`src/rtl/aes_xts_sector_sequencer.sv`:
```
// Sector sequencer between the host register interface and the AES-XTS block engine.
// It walks one data unit through the engine block by block and adds a ciphertext-stealing pass for a partial tail.
module aes_xts_sector_sequencer #(
  parameter int LEN_W         = 13,
  parameter int MAX_LEN_BYTES = 4096,
  parameter int CNT_W         = 9
) (
  input  logic             inClk,
  input  logic             inRst,
  input  logic             inAesMode,
  input  logic             inKeyWr,
  input  logic             inTweakWr,
  input  logic             inStart,
  input  logic [LEN_W-1:0] inLenBytes,
  input  logic             inAbort,
  input  logic             inDataValid,
  input  logic             inEngBusy,
  input  logic             inEngKeysReady,
  output logic             outDataReady,
  output logic             outEngAesMode,
  output logic             outEngKeyWr,
  output logic             outEngTweakWr,
  output logic             outEngDataWr,
  output logic             outEngStealWr,
  output logic [CNT_W-1:0] outEngBlockNr,
  output logic             outEngBlockBeforeLast,
  output logic             outEngLastBlock,
  output logic [3:0]       outTailBytes,
  output logic             outBusy,
  output logic             outDone,
  output logic             outError
);

  typedef enum logic [2:0] {
    S_IDLE, S_WAIT_KEYS, S_READY, S_ISSUE, S_WAIT_HI, S_WAIT_LO, S_STEAL, S_DONE
  } state_t;

  state_t           state_q, state_d;
  logic             mode_q, mode_d;
  logic [CNT_W-1:0] idx_q, idx_d;
  logic [CNT_W-1:0] nblk_q, nblk_d;
  logic [3:0]       tail_q, tail_d;
  logic             steal_q, steal_d;
  logic             last_q, last_d;
  logic             err_q, err_d;

  logic             len_ok;
  logic [CNT_W-1:0] nblk_calc;
  logic             kill;
  logic             strobe_ok;
  logic             is_last_idx;
  logic             is_before_last_idx;

  assign len_ok    = (inLenBytes >= LEN_W'(16)) && (inLenBytes <= LEN_W'(MAX_LEN_BYTES));
  assign nblk_calc = CNT_W'(inLenBytes >> 4) + CNT_W'(|inLenBytes[3:0]);

  // Abort only matters mid-sector; it and reset both silence every strobe in their cycle.
  assign kill      = inAbort && (state_q != S_IDLE);
  assign strobe_ok = !inRst && !kill;

  assign is_last_idx        = (idx_q == nblk_q - CNT_W'(1));
  assign is_before_last_idx = (idx_q == nblk_q - CNT_W'(2));

  always_comb begin
    state_d = state_q;
    mode_d  = mode_q;
    idx_d   = idx_q;
    nblk_d  = nblk_q;
    tail_d  = tail_q;
    steal_d = steal_q;
    last_d  = last_q;
    err_d   = 1'b0;
    if (kill) begin
      state_d = S_IDLE;
      idx_d   = '0;
      nblk_d  = '0;
      tail_d  = '0;
      steal_d = 1'b0;
      last_d  = 1'b0;
    end else begin
      if (inStart && (state_q != S_IDLE)) err_d = 1'b1;
      case (state_q)
        S_IDLE: begin
          if (inStart) begin
            if (len_ok) begin
              state_d = S_WAIT_KEYS;
              mode_d  = inAesMode;
              nblk_d  = nblk_calc;
              tail_d  = inLenBytes[3:0];
              idx_d   = '0;
              steal_d = 1'b0;
              last_d  = 1'b0;
            end else begin
              err_d = 1'b1;
            end
          end
        end
        S_WAIT_KEYS: if (inEngKeysReady) state_d = S_READY;
        S_READY:     if (outDataReady && inDataValid) state_d = S_ISSUE;
        S_ISSUE: begin
          // idx parks on the final block; last_q records that it has gone out.
          if (is_last_idx) last_d = 1'b1;
          else             idx_d  = idx_q + CNT_W'(1);
          state_d = S_WAIT_HI;
        end
        S_WAIT_HI:   if (inEngBusy) state_d = S_WAIT_LO;
        S_WAIT_LO: begin
          if (!inEngBusy) begin
            if (!last_q)                         state_d = S_READY;
            else if ((tail_q != 4'd0) && !steal_q) state_d = S_STEAL;
            else                                 state_d = S_DONE;
          end
        end
        S_STEAL: begin
          steal_d = 1'b1;
          state_d = S_WAIT_HI;
        end
        S_DONE:  state_d = S_IDLE;
        default: state_d = S_IDLE;
      endcase
    end
  end

  always_ff @(posedge inClk) begin
    if (inRst) begin
      state_q <= S_IDLE;
      mode_q  <= 1'b0;
      idx_q   <= '0;
      nblk_q  <= '0;
      tail_q  <= '0;
      steal_q <= 1'b0;
      last_q  <= 1'b0;
      err_q   <= 1'b0;
    end else begin
      state_q <= state_d;
      mode_q  <= mode_d;
      idx_q   <= idx_d;
      nblk_q  <= nblk_d;
      tail_q  <= tail_d;
      steal_q <= steal_d;
      last_q  <= last_d;
      err_q   <= err_d;
    end
  end

  always_comb begin
    outBusy       = (state_q != S_IDLE);
    outEngAesMode = outBusy ? mode_q : inAesMode;
    outEngKeyWr   = inKeyWr && (state_q == S_IDLE) && !inRst;
    outEngTweakWr = inTweakWr && strobe_ok &&
                    ((state_q == S_IDLE) || (state_q == S_WAIT_KEYS) ||
                     ((state_q == S_READY) && (idx_q == '0) && !last_q));
    outDataReady  = (state_q == S_READY) && inEngKeysReady && !inEngBusy && strobe_ok;
    outEngDataWr  = (state_q == S_ISSUE) && strobe_ok;
    outEngStealWr = (state_q == S_STEAL) && strobe_ok;
    outEngBlockNr = idx_q;
    outEngLastBlock       = outEngDataWr && is_last_idx;
    outEngBlockBeforeLast = outEngDataWr && (tail_q != 4'd0) && is_before_last_idx;
    outTailBytes  = tail_q;
    outDone       = (state_q == S_DONE) && strobe_ok;
    outError      = err_q;
  end

endmodule

```
`config.mk`:
```
export PLATFORM = ihp-sg13g2
export DESIGN_NAME = aes_xts_sector_sequencer
export DESIGN_NICKNAME = d
export VERILOG_FILES = /design/src/rtl/aes_xts_sector_sequencer.sv
export SDC_FILE = /design/constraint.sdc
export NUM_CORES = 1
export LEC_CHECK = 0
export BUFFER_PORTS_ARGS = -buffer_cell sg13g2_buf_1
export CAP_MARGIN = 20
export CORE_MARGIN = 22
export CORE_UTILIZATION = 57
export CTS_CLUSTER_SIZE = 7
export DETAILED_ROUTE_END_ITERATION = 8
export PLACE_DENSITY = 0.84
export SYNTH_ARGS = -nofsm -noshare
export SYNTH_HDL_FRONTEND = slang
export SYNTH_SLANG_ARGS = --single-unit
```
`constraint.sdc`:
```
create_clock -name inClk -period 1.8 [get_ports inClk]
set_input_delay 0.09 -clock inClk [delete_from_list [all_inputs] [get_ports inClk]]
set_output_delay 0.09 -clock inClk [all_outputs]
set_load 0.1 [all_outputs]
```
==> results of run 1 <==
-- logic make-up after synthesis --
group                  Yosys count  synth area share (%)
other                            1                 0.174
multiplexers                     7                  3.13
flip-flops                      29                  34.0
buffers and inverters           35                  8.04
AO/OA/AOI/OAI                   60                  14.0
AND/OR/NAND/NOR                156                  34.4
XOR/XNOR                        18                  6.26
-- layout make-up --
cell class              instances  area, µm²  area share (%)
clock buffers                  13        160            3.23
clock inverters                 3       16.3           0.331
inverters                      14       76.2            1.54
multi-input cells             241       2430            49.2
flip-flops and latches         29       1430            29.0
tie cells                      29        210            4.26
repair buffers                 75        613            12.4
-- where the power goes --
part	switching (mW)	total [mW]	internal [mW]
registers	0.0281	0.945	0.917
clock network	0.174	0.387	0.212
logic	0.252	0.383	0.131
-- state kept, by name, indices dropped and copies added, names as in the netlist --
name / cells
nblk_q: 9
outEngBlockNr: 9
outTailBytes: 4
state_q: 3
last_q: 1
mode_q: 1
outError: 1
steal_q: 1
-- routing by layer --
layer / GRT usage (%) / share of wire (%)
Metal4: 0 / 5.1
Metal5: 0 / 0
Metal3: 12.2 / 44
Metal2: 20.3 / 50
-- worst max-delay path, cell delays in order, from the launching register on --
cell,delay (ns)
dfrbpq_1,0.27
xor2_1,0.20
xnor2_1,0.12
and4_1,0.17
and4_1,0.18
nand3_1,0.10
buf_4,0.12
nor2_2,0.07
buf_8,0.12
-- through the flow --
step | instance area [µm²] | TNS (ns) | hold slack [ns]
finish | 4940 | 0 | 0.0429
global route | 4940 | -0.00943 | 0.0190
CTS | 4870 | 0 | 0.0303
detailed placement | 4680 | 0 | 0.267
global placement | 4680 | 0 | 0.270
floorplan | 4410 | 0 | 0.143
-- worst max-delay path by stage --
| stage | to | from | slack [ns] |
|---|---|---|---|
| 2_1_floorplan | outEngLastBlock | outEngBlockNr[8] | 0.003 |
| 3_3_place_gp | outEngBlockNr[7] | nblk_q[1] | 0.23 |
| 3_5_place_dp | outEngBlockNr[7] | nblk_q[1] | 0.14 |
| 4_1_cts | outEngLastBlock | nblk_q[2] | 0.02 |
| 5_1_grt | outEngLastBlock | nblk_q[3] | -0.009 |
| 6_report | outEngLastBlock | nblk_q[3] | 0.12 |
-- cells in the mapped netlist (all sizes together), types with 5 or more instances --
master,count,area share [%]
mux2,7,3.1
xnor2,9,3.1
o21ai,18,3.9
nor4,11,3.7
nand2b,6,1.3
nor2,37,6.4
nand2,24,4.2
dfrbpq,29,34
and2,8,1.7
nand4,8,2.1
nand3,16,3.5
nor3,24,5.2
xor2,9,3.1
a22oi,7,1.8
a21oi,31,6.9
and4,5,1.7
buf,21,6.2
inv,14,1.8
-- timing repair --
item                       CTS  global route
setup buffers                0             6
gates resized for setup      3             6
pin swaps                    0             2
setup endpoints to repair    1             1
==> metrics.md, run 1 <==
| Metric | Value |
|---|---|
| Outcome | `completed` |
| Peak supply drop | `0.00254 V` |
| TritonCTS clock tree | `done` |
| Pin count of the biggest net entering global routing | `9` |
| Clock root cell | `buf_4` |
| Synth Warn # | `1` |
| Req. time, crit path | `1.71 ns` |
| Synthesized flop and latch total | `29` |
| Fin cells | `404` |
| Worst hold endpoint | `outError` |
| Max_cap viols | `0` |
| Worst R2R Start | `nblk_q[3]` |
| PortBufs | `46` |
| Total Power | `1.72 mW` |
| Clock buffer depth | `2` |
| Via density | `6.00` |
| Starting Density | `58.7%` |
| Worst Tran Pin Value | `0.440 ns` |
| Wl on Metal2 | `4580 µm` |
| Core area | `0.00711 mm²` |
| Wire length on Metal4 | `466 µm` |
| WHS Path Cells | `2` |
| Syn_area_per_cell | `13.6 µm²` |
| Arr. time, crit path | `1.59 ns` |
| Layout area overhead | `18.3%` |
| Final weighted congestion in routability-driven placement | `0.534` |
| Pre-CTS WS | `0.137 ns` |
| Final worst slack | `0.124 ns` |
| Leak | `152 nW` |
| Peak Freq | `597 MHz` |
| CP max FO | `6` |
| Well Taps | `0` |
| Most common cell after layout, fill and taps aside | `buf_1` |
| Most frequent cells in the layout | `buf_1 (68), nor2_1 (36), a21oi_1 (30)` |
| DRC violations left | `0` |
| H-tree depth | `3` |
| Clock Sinks | `29` |
| Worst r2r dst | `outEngBlockNr[7]` |
| Final Max Slew Viols | `0` |
| DIE AREA | `0.0168 mm²` |
| Worst Skew | `0.00830 ns` |
| Final setup fails | `0` |
| Total GRT Usage | `7.87%` |
| Vias in the first global route | `2,381` |
| Ys flop type | `dfrbpq_1` |
| Remaining antenna violation count | `0` |
| Hold Buf Count CTS | `0` |
| Nets | `422` |
| Share of layout cells above drive strength 1 | `8.91%` |
| Via count | `2,424` |
| DP HPWL | `7220 µm` |
| Worst hold start | `inStart` |
| Placed cells | `382` |
| Die Y | `130 µm` |
| CP Class | `reg -> out` |
| Worst Setup Start Kind | `register` |
| Routed wire length | `9080 µm` |
| Inserted Diodes | `0` |
| Initial antenna violation count | `0` |
| Reg2reg setup slack | `0.21 ns` |
| Total CTS buffers | `9` |
| Routed wl Metal3 | `4040 µm` |
| Top-level I/O count | `47` |
| Overflow after GRT | `0` |
| First-pass GRT wire length | `14,400 µm` |
| Pwr dens | `347 mW/mm²` |
| Post-synthesis cell count | `306` |
| Rows | `22` |
| Min Tclk post-route | `1.68 ns` |
| Endpoints failing hold | `0` |
| Period utilization | `93.1%` |
| Relative slew slack | `82.4%` |
| Worst skew pair latency | `0.23 ns` |
| Reg2Reg Depth | `9` |
| Final core occ | `69.5%` |
| Sequential area share after synthesis | `34.0%` |
| Max-fanout violation count | `0` |
| Fillers | `380` |
| Iter 0 DRT Violations | `173` |
| DR WL/cell | `22.5 µm` |
| Die width | `130 µm` |
| Drt first pass iters | `4` |
| Hold Crit Class | `in -> reg` |
| Clock-pin slew on the worst setup and hold paths | `0.04 ns` |
| Post-Syn Area | `0.00417 mm²` |
| Netlist cell types | `34` |
| CP Capture Type | `output port` |
Note: power is estimated with default switching activity, not from simulation.
==> run 2: changes to the inputs <==
--- a/config.mk
+++ b/config.mk
@@ -11,7 +11,8 @@
 export CORE_UTILIZATION = 57
 export CTS_CLUSTER_SIZE = 7
 export DETAILED_ROUTE_END_ITERATION = 8
-export PLACE_DENSITY = 0.84
+export PLACE_DENSITY = 0.83
+export SETUP_SLACK_MARGIN = 0.3
 export SYNTH_ARGS = -nofsm -noshare
 export SYNTH_HDL_FRONTEND = slang
 export SYNTH_SLANG_ARGS = --single-unit
==> run 2 against run 1 <==
- final area rose by 6.1%
- sequential share of layout area fell by 1.3 points
- core utilization rose by 4.2 points
- final cell count rose by 5.9%
- non-clock buffer count rose by 24
- critical endpoint unchanged
==> metrics.md, run 2 (same netlist as run 1, synthesis figures left out) <==
| Metric | Value |
|---|---|
| DP HPWL | `7220 µm (about the same)` |
| Max-fanout violation count | `0 (unchanged)` |
| Leak | `146 nW (-4.1%)` |
| Fin cells | `428 (+5.9%)` |
| Initial antenna violation count | `0 (unchanged)` |
| Pwr dens | `340 mW/mm² (-2.2%)` |
| Clock Sinks | `29 (unchanged)` |
| Unrepaired setup endpoints after global routing | `true` |
| Share of layout cells above drive strength 1 | `15.2% (+6.3 points)` |
| Clock root cell | `buf_4` |
| CP Class | `reg -> out` |
| Req. time, crit path | `1.71 ns (about the same)` |
| Routed wire length | `9880 µm (+8.8%)` |
| PortBufs | `46 (unchanged)` |
| Vias in the first global route | `2,481 (+4.2%)` |
| Total CTS buffers | `9 (unchanged)` |
| Endpoints failing hold | `0 (unchanged)` |
| TritonCTS clock tree | `done` |
| DIE AREA | `0.0168 mm² (unchanged)` |
| Core area | `0.00711 mm² (unchanged)` |
| Total GRT Usage | `8.26% (+0.39 points)` |
| Total negative setup slack | `0 ns (unchanged)` |
| Period utilization | `92.1% (-1.0 points)` |
| Most frequent cells in the layout | `buf_1 (86), nor2_1 (35), tiehi (29)` |
| Inserted Diodes | `0 (unchanged)` |
| CP Capture Type | `output port` |
| Outcome | `completed` |
| Via density | `6.08 (+1.4%)` |
| Final weighted congestion in routability-driven placement | `0.540 (+0.99%)` |
| Worst hold start | `inStart` |
| Min Tclk post-route | `1.66 ns (-0.0182 ns)` |
| Top-level I/O count | `47 (unchanged)` |
| Via count | `2,603 (+7.4%)` |
| Most common cell after layout, fill and taps aside | `buf_1` |
| DRC violations left | `0 (unchanged)` |
| Overflow after GRT | `0 (unchanged)` |
| Well Taps | `0 (unchanged)` |
| Relative slew slack | `82.6% (+0.14 points)` |
| Worst Setup Start Kind | `register` |
| Worst R2R Start | `nblk_q[2]` |
| Reg2Reg Depth | `10 (+1)` |
| Reg2reg setup slack | `0.32 ns (+0.11 ns)` |
| Worst hold endpoint | `outError` |
| Worst Skew | `0.00781 ns (-0.000493 ns)` |
| Hold Crit Class | `in -> reg` |
| Rows | `22 (unchanged)` |
| DR WL/cell | `23.1 µm (+2.7%)` |
| CP max FO | `7 (+1)` |
| First-pass GRT wire length | `15,400 µm (+6.4%)` |
| Placed cells | `386 (+1.0%)` |
| Remaining antenna violation count | `0 (unchanged)` |
| Peak Freq | `603 MHz (+1.1%)` |
| Fillers | `326 (-14%)` |
| Worst r2r dst | `outEngBlockNr[3]` |
| Layout area overhead | `25.5%` |
| Starting Density | `58.7% (unchanged)` |
| Max_cap viols | `0 (unchanged)` |
| Peak supply drop | `0.00221 V (-13%)` |
| Total Power | `1.78 mW (+3.7%)` |
| Die width | `130 µm (unchanged)` |
| Iter 0 DRT Violations | `221 (+28%)` |
| Clock-pin slew on the worst setup and hold paths | `0.04 ns (about the same)` |
| Worst skew pair latency | `0.22 ns (about the same)` |
| Die Y | `130 µm (unchanged)` |
| Final setup fails | `0 (unchanged)` |
| Worst Tran Pin Value | `0.437 ns (-0.00361 ns)` |
| Drt first pass iters | `4 (unchanged)` |
| Arr. time, crit path | `1.57 ns (-0.02 ns)` |
| H-tree depth | `3 (unchanged)` |
| Final Max Slew Viols | `0 (unchanged)` |
| Nets | `446 (+5.7%)` |
| Pin count of the biggest net entering global routing | `9 (unchanged)` |
| Clock buffer depth | `2 (unchanged)` |
| WHS Path Cells | `2 (unchanged)` |
run 2: changes by cell type in the layout (fill, tap and decap cells not counted), moves of 5 or more:
cell	delta
dfrbpq_1	-10
buf_2	+5
buf_1	+18
a21oi_1	-6
a21oi_2	+6
dfrbpq_2	+10
run 2: stage by stage:
step | setup slack (ns) | area [µm²] | util [%] | hold slack [ns]
2_1_floorplan | 0.134 | 4500 | - | 0.143
3_3_place_gp | 0.248 | 4760 | 67.0 | 0.253
3_5_place_dp | 0.221 | 4760 | 67.0 | 0.261
4_1_cts | 0.181 | 5150 | 72.4 | 0.0244
5_1_grt | 0.0119 | 5240 | 73.7 | 0.00236
6_report | 0.142 | 5240 | 73.7 | 0.0374
run 2: timing repair:
item | 4_1_cts | 5_1_grt
gates cloned | 0 | 0
pin swaps | 11 | 12
setup buffers | 21 | 5
gates resized for setup | 17 | 12
hold buffers | 0 | 0
setup endpoints to repair | 14 | 12
run 2: layout make-up:
| type | count | area [µm²] | share of cell area [%] |
|---|---|---|---|
| multi-input cells | 241 | 2510 | 48.0 |
| tie cells | 29 | 210 | 4.02 |
| repair buffers | 99 | 813 | 15.5 |
| flip-flops and latches | 29 | 1450 | 27.7 |
| clock inverters | 3 | 16.3 | 0.312 |
| clock buffers | 13 | 160 | 3.05 |
| inverters | 14 | 76.2 | 1.45 |
run 2: metal layers:
metal | up-vias | track usage [%] | wire [µm]
Metal1 | 1308 | - | -
Metal2 | 1182 | 21.6 | 5080
Metal3 | 113 | 12.5 | 4170
Metal4 | 0 | 0 | 633
Metal5 | - | 0 | 0
run 2: worst max path at each step:
| stage | startpoint | end | slack [ns] | cells after the start |
|---|---|---|---|---|
| 5_1_grt | nblk_q[3] | outEngBlockBeforeLast | 0.01 | 12 |
| 3_5_place_dp | state_q[1] | last_q | 0.22 | 9 |
| 4_1_cts | nblk_q[3] | outEngLastBlock | 0.18 | 9 |
| 6_report | nblk_q[2] | outEngLastBlock | 0.14 | 10 |
| 3_3_place_gp | nblk_q[3] | outEngLastBlock | 0.25 | 9 |
| 2_1_floorplan | outEngBlockNr[3] | outEngLastBlock | 0.13 | 7 |
run 2: power by group:
part	total [mW]	switching (mW)	internal (mW)
Combinational	0.438	0.281	0.157
Clock	0.392	0.179	0.213
Sequential	0.949	0.0300	0.919
run 2: critical path, cell delays in order (launching register included):
cell,delay (ns)
dfrbpq_2,0.21
buf_8,0.09
nor4_2,0.18
nor3_1,0.08
nand3b_1,0.11
o21ai_1,0.14
nand3_1,0.13
buf_2,0.12
buf_2,0.08
nor2_2,0.07
buf_8,0.12
==> run 3: changes to the inputs <==
--- a/config.mk
+++ b/config.mk
@@ -11,6 +11,7 @@
 export CORE_UTILIZATION = 57
 export CTS_CLUSTER_SIZE = 7
 export DETAILED_ROUTE_END_ITERATION = 8
+export GPL_TIMING_DRIVEN = 0
 export PLACE_DENSITY = 0.83
 export SETUP_SLACK_MARGIN = 0.3
 export SYNTH_ARGS = -nofsm -noshare
==> run 3 against run 2 <==
- the run now ends with setup timing unresolved
- via count up 14%
- fmax decreased by 9.3%
- first-iteration DRC count rose by 36%
- clock-buffer cell count unchanged
- combinational power is 39% higher
- register-to-register slack worse by 0.35 ns
- clock power about the same
- final area up 15%
- global-route usage is 1.3 points higher
- worst hold slack got worse by 0.0051 ns
- critical path type is now reg -> reg
- largest cell class unchanged
==> metrics.md, run 3 (same netlist as run 1, synthesis figures left out) <==
| Metric | Value |
|---|---|
| Most frequent cells in the layout | `buf_1 (75), nor2_1 (34), tiehi (29)` |
| Max-fanout violation count | `0 (unchanged)` |
| Failing checks | `setup timing` |
| Core area | `0.00711 mm² (unchanged)` |
| Crit path largest cell delay | `0.19 ns (-0.02 ns)` |
| Outcome | `complete, but fails checks` |
| DRC violations left | `0 (unchanged)` |
| Peak supply drop | `0.00267 V (+20%)` |
| Max_cap viols | `0 (unchanged)` |
| CP Capture Type | `register` |
| Overflow after GRT | `0 (unchanged)` |
| Share of layout cells above drive strength 1 | `23.2% (+8.0 points)` |
| Inserted Diodes | `0 (unchanged)` |
| Worst R2R Start | `outEngBlockNr[7]` |
| Period utilization | `102% (+9.4 points)` |
| CP max FO | `8 (+1)` |
| Critical path origin | `outEngBlockNr[7]` |
| Layout area overhead | `44.0%` |
| Initial antenna violation count | `0 (unchanged)` |
| PortBufs | `46 (unchanged)` |
| Worst path cell trace | `buf_8 -> buf_1 -> nand2b_1 -> nor2b_1 -> nand3b_1 -> o21ai_1 -> nand3_1 -> buf_1 -> buf_1 -> buf_1 -> buf_1 -> buf_2 -> mux2_2 -> a21oi_2` |
| DP HPWL | `7630 µm (+5.8%)` |
| DIE AREA | `0.0168 mm² (unchanged)` |
| Iter 0 DRT Violations | `300 (+36%)` |
| Placed cells | `398 (+3.1%)` |
| Top-level I/O count | `47 (unchanged)` |
| Starting Density | `58.7% (unchanged)` |
| Well Taps | `0 (unchanged)` |
| Rows | `22 (unchanged)` |
| TritonCTS clock tree | `done` |
| Worst skew pair latency | `0.23 ns (about the same)` |
| Total GRT Usage | `9.52% (+1.3 points)` |
| DR WL/cell | `27.7 µm (+20%)` |
| Peak Freq | `547 MHz (-9.3%)` |
| Worst Tran Pin Value | `0.440 ns (+0.00336 ns)` |
| Pwr dens | `324 mW/mm² (-4.6%)` |
| Via density | `6.55 (+7.6%)` |
| Unrepaired setup endpoints after global routing | `true` |
| Pre-CTS WS | `-0.408 ns (-0.629 ns)` |
| Reg2Reg Depth | `14 (+4)` |
| WP depth | `14 (+4)` |
| CP Class | `reg -> reg` |
| Final weighted congestion in routability-driven placement | `0.533 (-1.2%)` |
| Pin count of the biggest net entering global routing | `9 (unchanged)` |
| Nets | `470 (+5.4%)` |
| Hold Crit Class | `in -> reg` |
| Die Y | `130 µm (unchanged)` |
| Vias in the first global route | `2,683 (+8.1%)` |
| Min Tclk post-route | `1.83 ns (+0.169 ns)` |
| Worst Setup Start Kind | `register` |
| First-pass GRT wire length | `17,300 µm (+13%)` |
| Endpoints failing hold | `0 (unchanged)` |
| Req. time, crit path | `1.90 ns (+0.19 ns)` |
| Worst Skew | `0.00944 ns (+0.00163 ns)` |
| Fin cells | `452 (+5.6%)` |
| Fillers | `232 (-29%)` |
| Drt first pass iters | `6 (+2)` |
| Final worst slack | `-0.0275 ns (-0.169 ns)` |
| Crit path top cell by count | `buf_1` |
| WHS Path Cells | `2 (unchanged)` |
| Routed wire length | `12,500 µm (+27%)` |
| Arr. time, crit path | `1.93 ns (+0.36 ns)` |
| Total negative setup slack | `-0.0650 ns (-0.0650 ns)` |
| Most common cell after layout, fill and taps aside | `buf_1` |
| Worst hold start | `inStart` |
| Die width | `130 µm (unchanged)` |
| Clock buffer depth | `2 (unchanged)` |
| Total CTS buffers | `9 (unchanged)` |
| CP max stage cell | `dfrbpq_2` |
| Worst path bufs/invs | `7 (+3)` |
| Remaining antenna violation count | `0 (unchanged)` |
| H-tree depth | `3 (unchanged)` |
| Via count | `2,959 (+14%)` |
| Worst path top cell family by delay | `buffers and inverters` |
| Clock Sinks | `29 (unchanged)` |
| Final Max Slew Viols | `0 (unchanged)` |
| Leak | `128 nW (-12%)` |
| Clock-pin slew on the worst setup and hold paths | `0.04 ns (about the same)` |
| Final setup fails | `3 (+3)` |
| Clock root cell | `buf_4` |
| Relative slew slack | `82.5% (-0.13 points)` |
## run 3: report_power, final
group / switching [mW] / internal (mW)
Sequential: 0.0290 / 0.920
Clock: 0.178 / 0.212
Combinational: 0.340 / 0.268
Total: 0.547 / 1.40
## run 3: final timing paths
check	to	slack (ns)
setup / recovery	outEngBlockNr[4]	-0.03
hold / removal	outError	0.03
setup reg to reg	outEngBlockNr[4]	-0.03
hold reg to reg	mode_q	0.31
## run 3: timing repair
item	in CTS	in global routing
setup endpoints to repair	29	34
endpoints found under the hold margin	0	0
gates resized for setup	69	33
hold buffers	0	0
setup buffers	29	9
pin swaps	16	13
## run 3: worst register-to-register path: stages (launching register included)
cell and delay [ns]:
dfrbpq_2 0.19, buf_8 0.07, buf_1 0.16, nand2b_1 0.11, nor2b_1 0.13, nand3b_1 0.11, o21ai_1 0.15, nand3_1 0.18
buf_1 0.11, buf_1 0.07, buf_1 0.06, buf_1 0.07, buf_2 0.08, mux2_2 0.14, a21oi_2 0.06
## run 3: per-layer routing
metal | vias to the layer above | GRT usage, % | routed length [µm]
Metal5 | - | 0 | 14
Metal4 | 8 | 0.751 | 1480
Metal3 | 256 | 13.6 | 5050
Metal2 | 1338 | 25.3 | 5970
Metal1 | 1357 | - | -
## run 3: per-stage QoR
| stage | instance area, µm² | hold slack (ns) | util, % | power [mW] |
|---|---|---|---|---|
| after global routing | 6010 | 0.00947 | 84.6 | 2.02 |
| after detailed placement | 4960 | 0.263 | 69.9 | 1.38 |
| final | 6010 | 0.0322 | 84.6 | 1.95 |
| after floorplan | 4500 | 0.143 | - | 1.27 |
| after CTS | 5750 | 0.0233 | 81.0 | 1.86 |
| after global placement | 4830 | 0.263 | 68.0 | 1.35 |
## run 3: final cells by class
cell class                 count  area [µm²]  share of cell area (%)
multi-input combinational    241        2540                    42.2
tie                           29         210                    3.50
sequential                    29        1450                    24.1
inverter                      14        76.2                    1.27
clock buffer                  13         160                    2.66
timing repair buffer         102        1200                    20.0
clock inverter                 3        16.3                   0.272
buffer                        21         356                    5.92
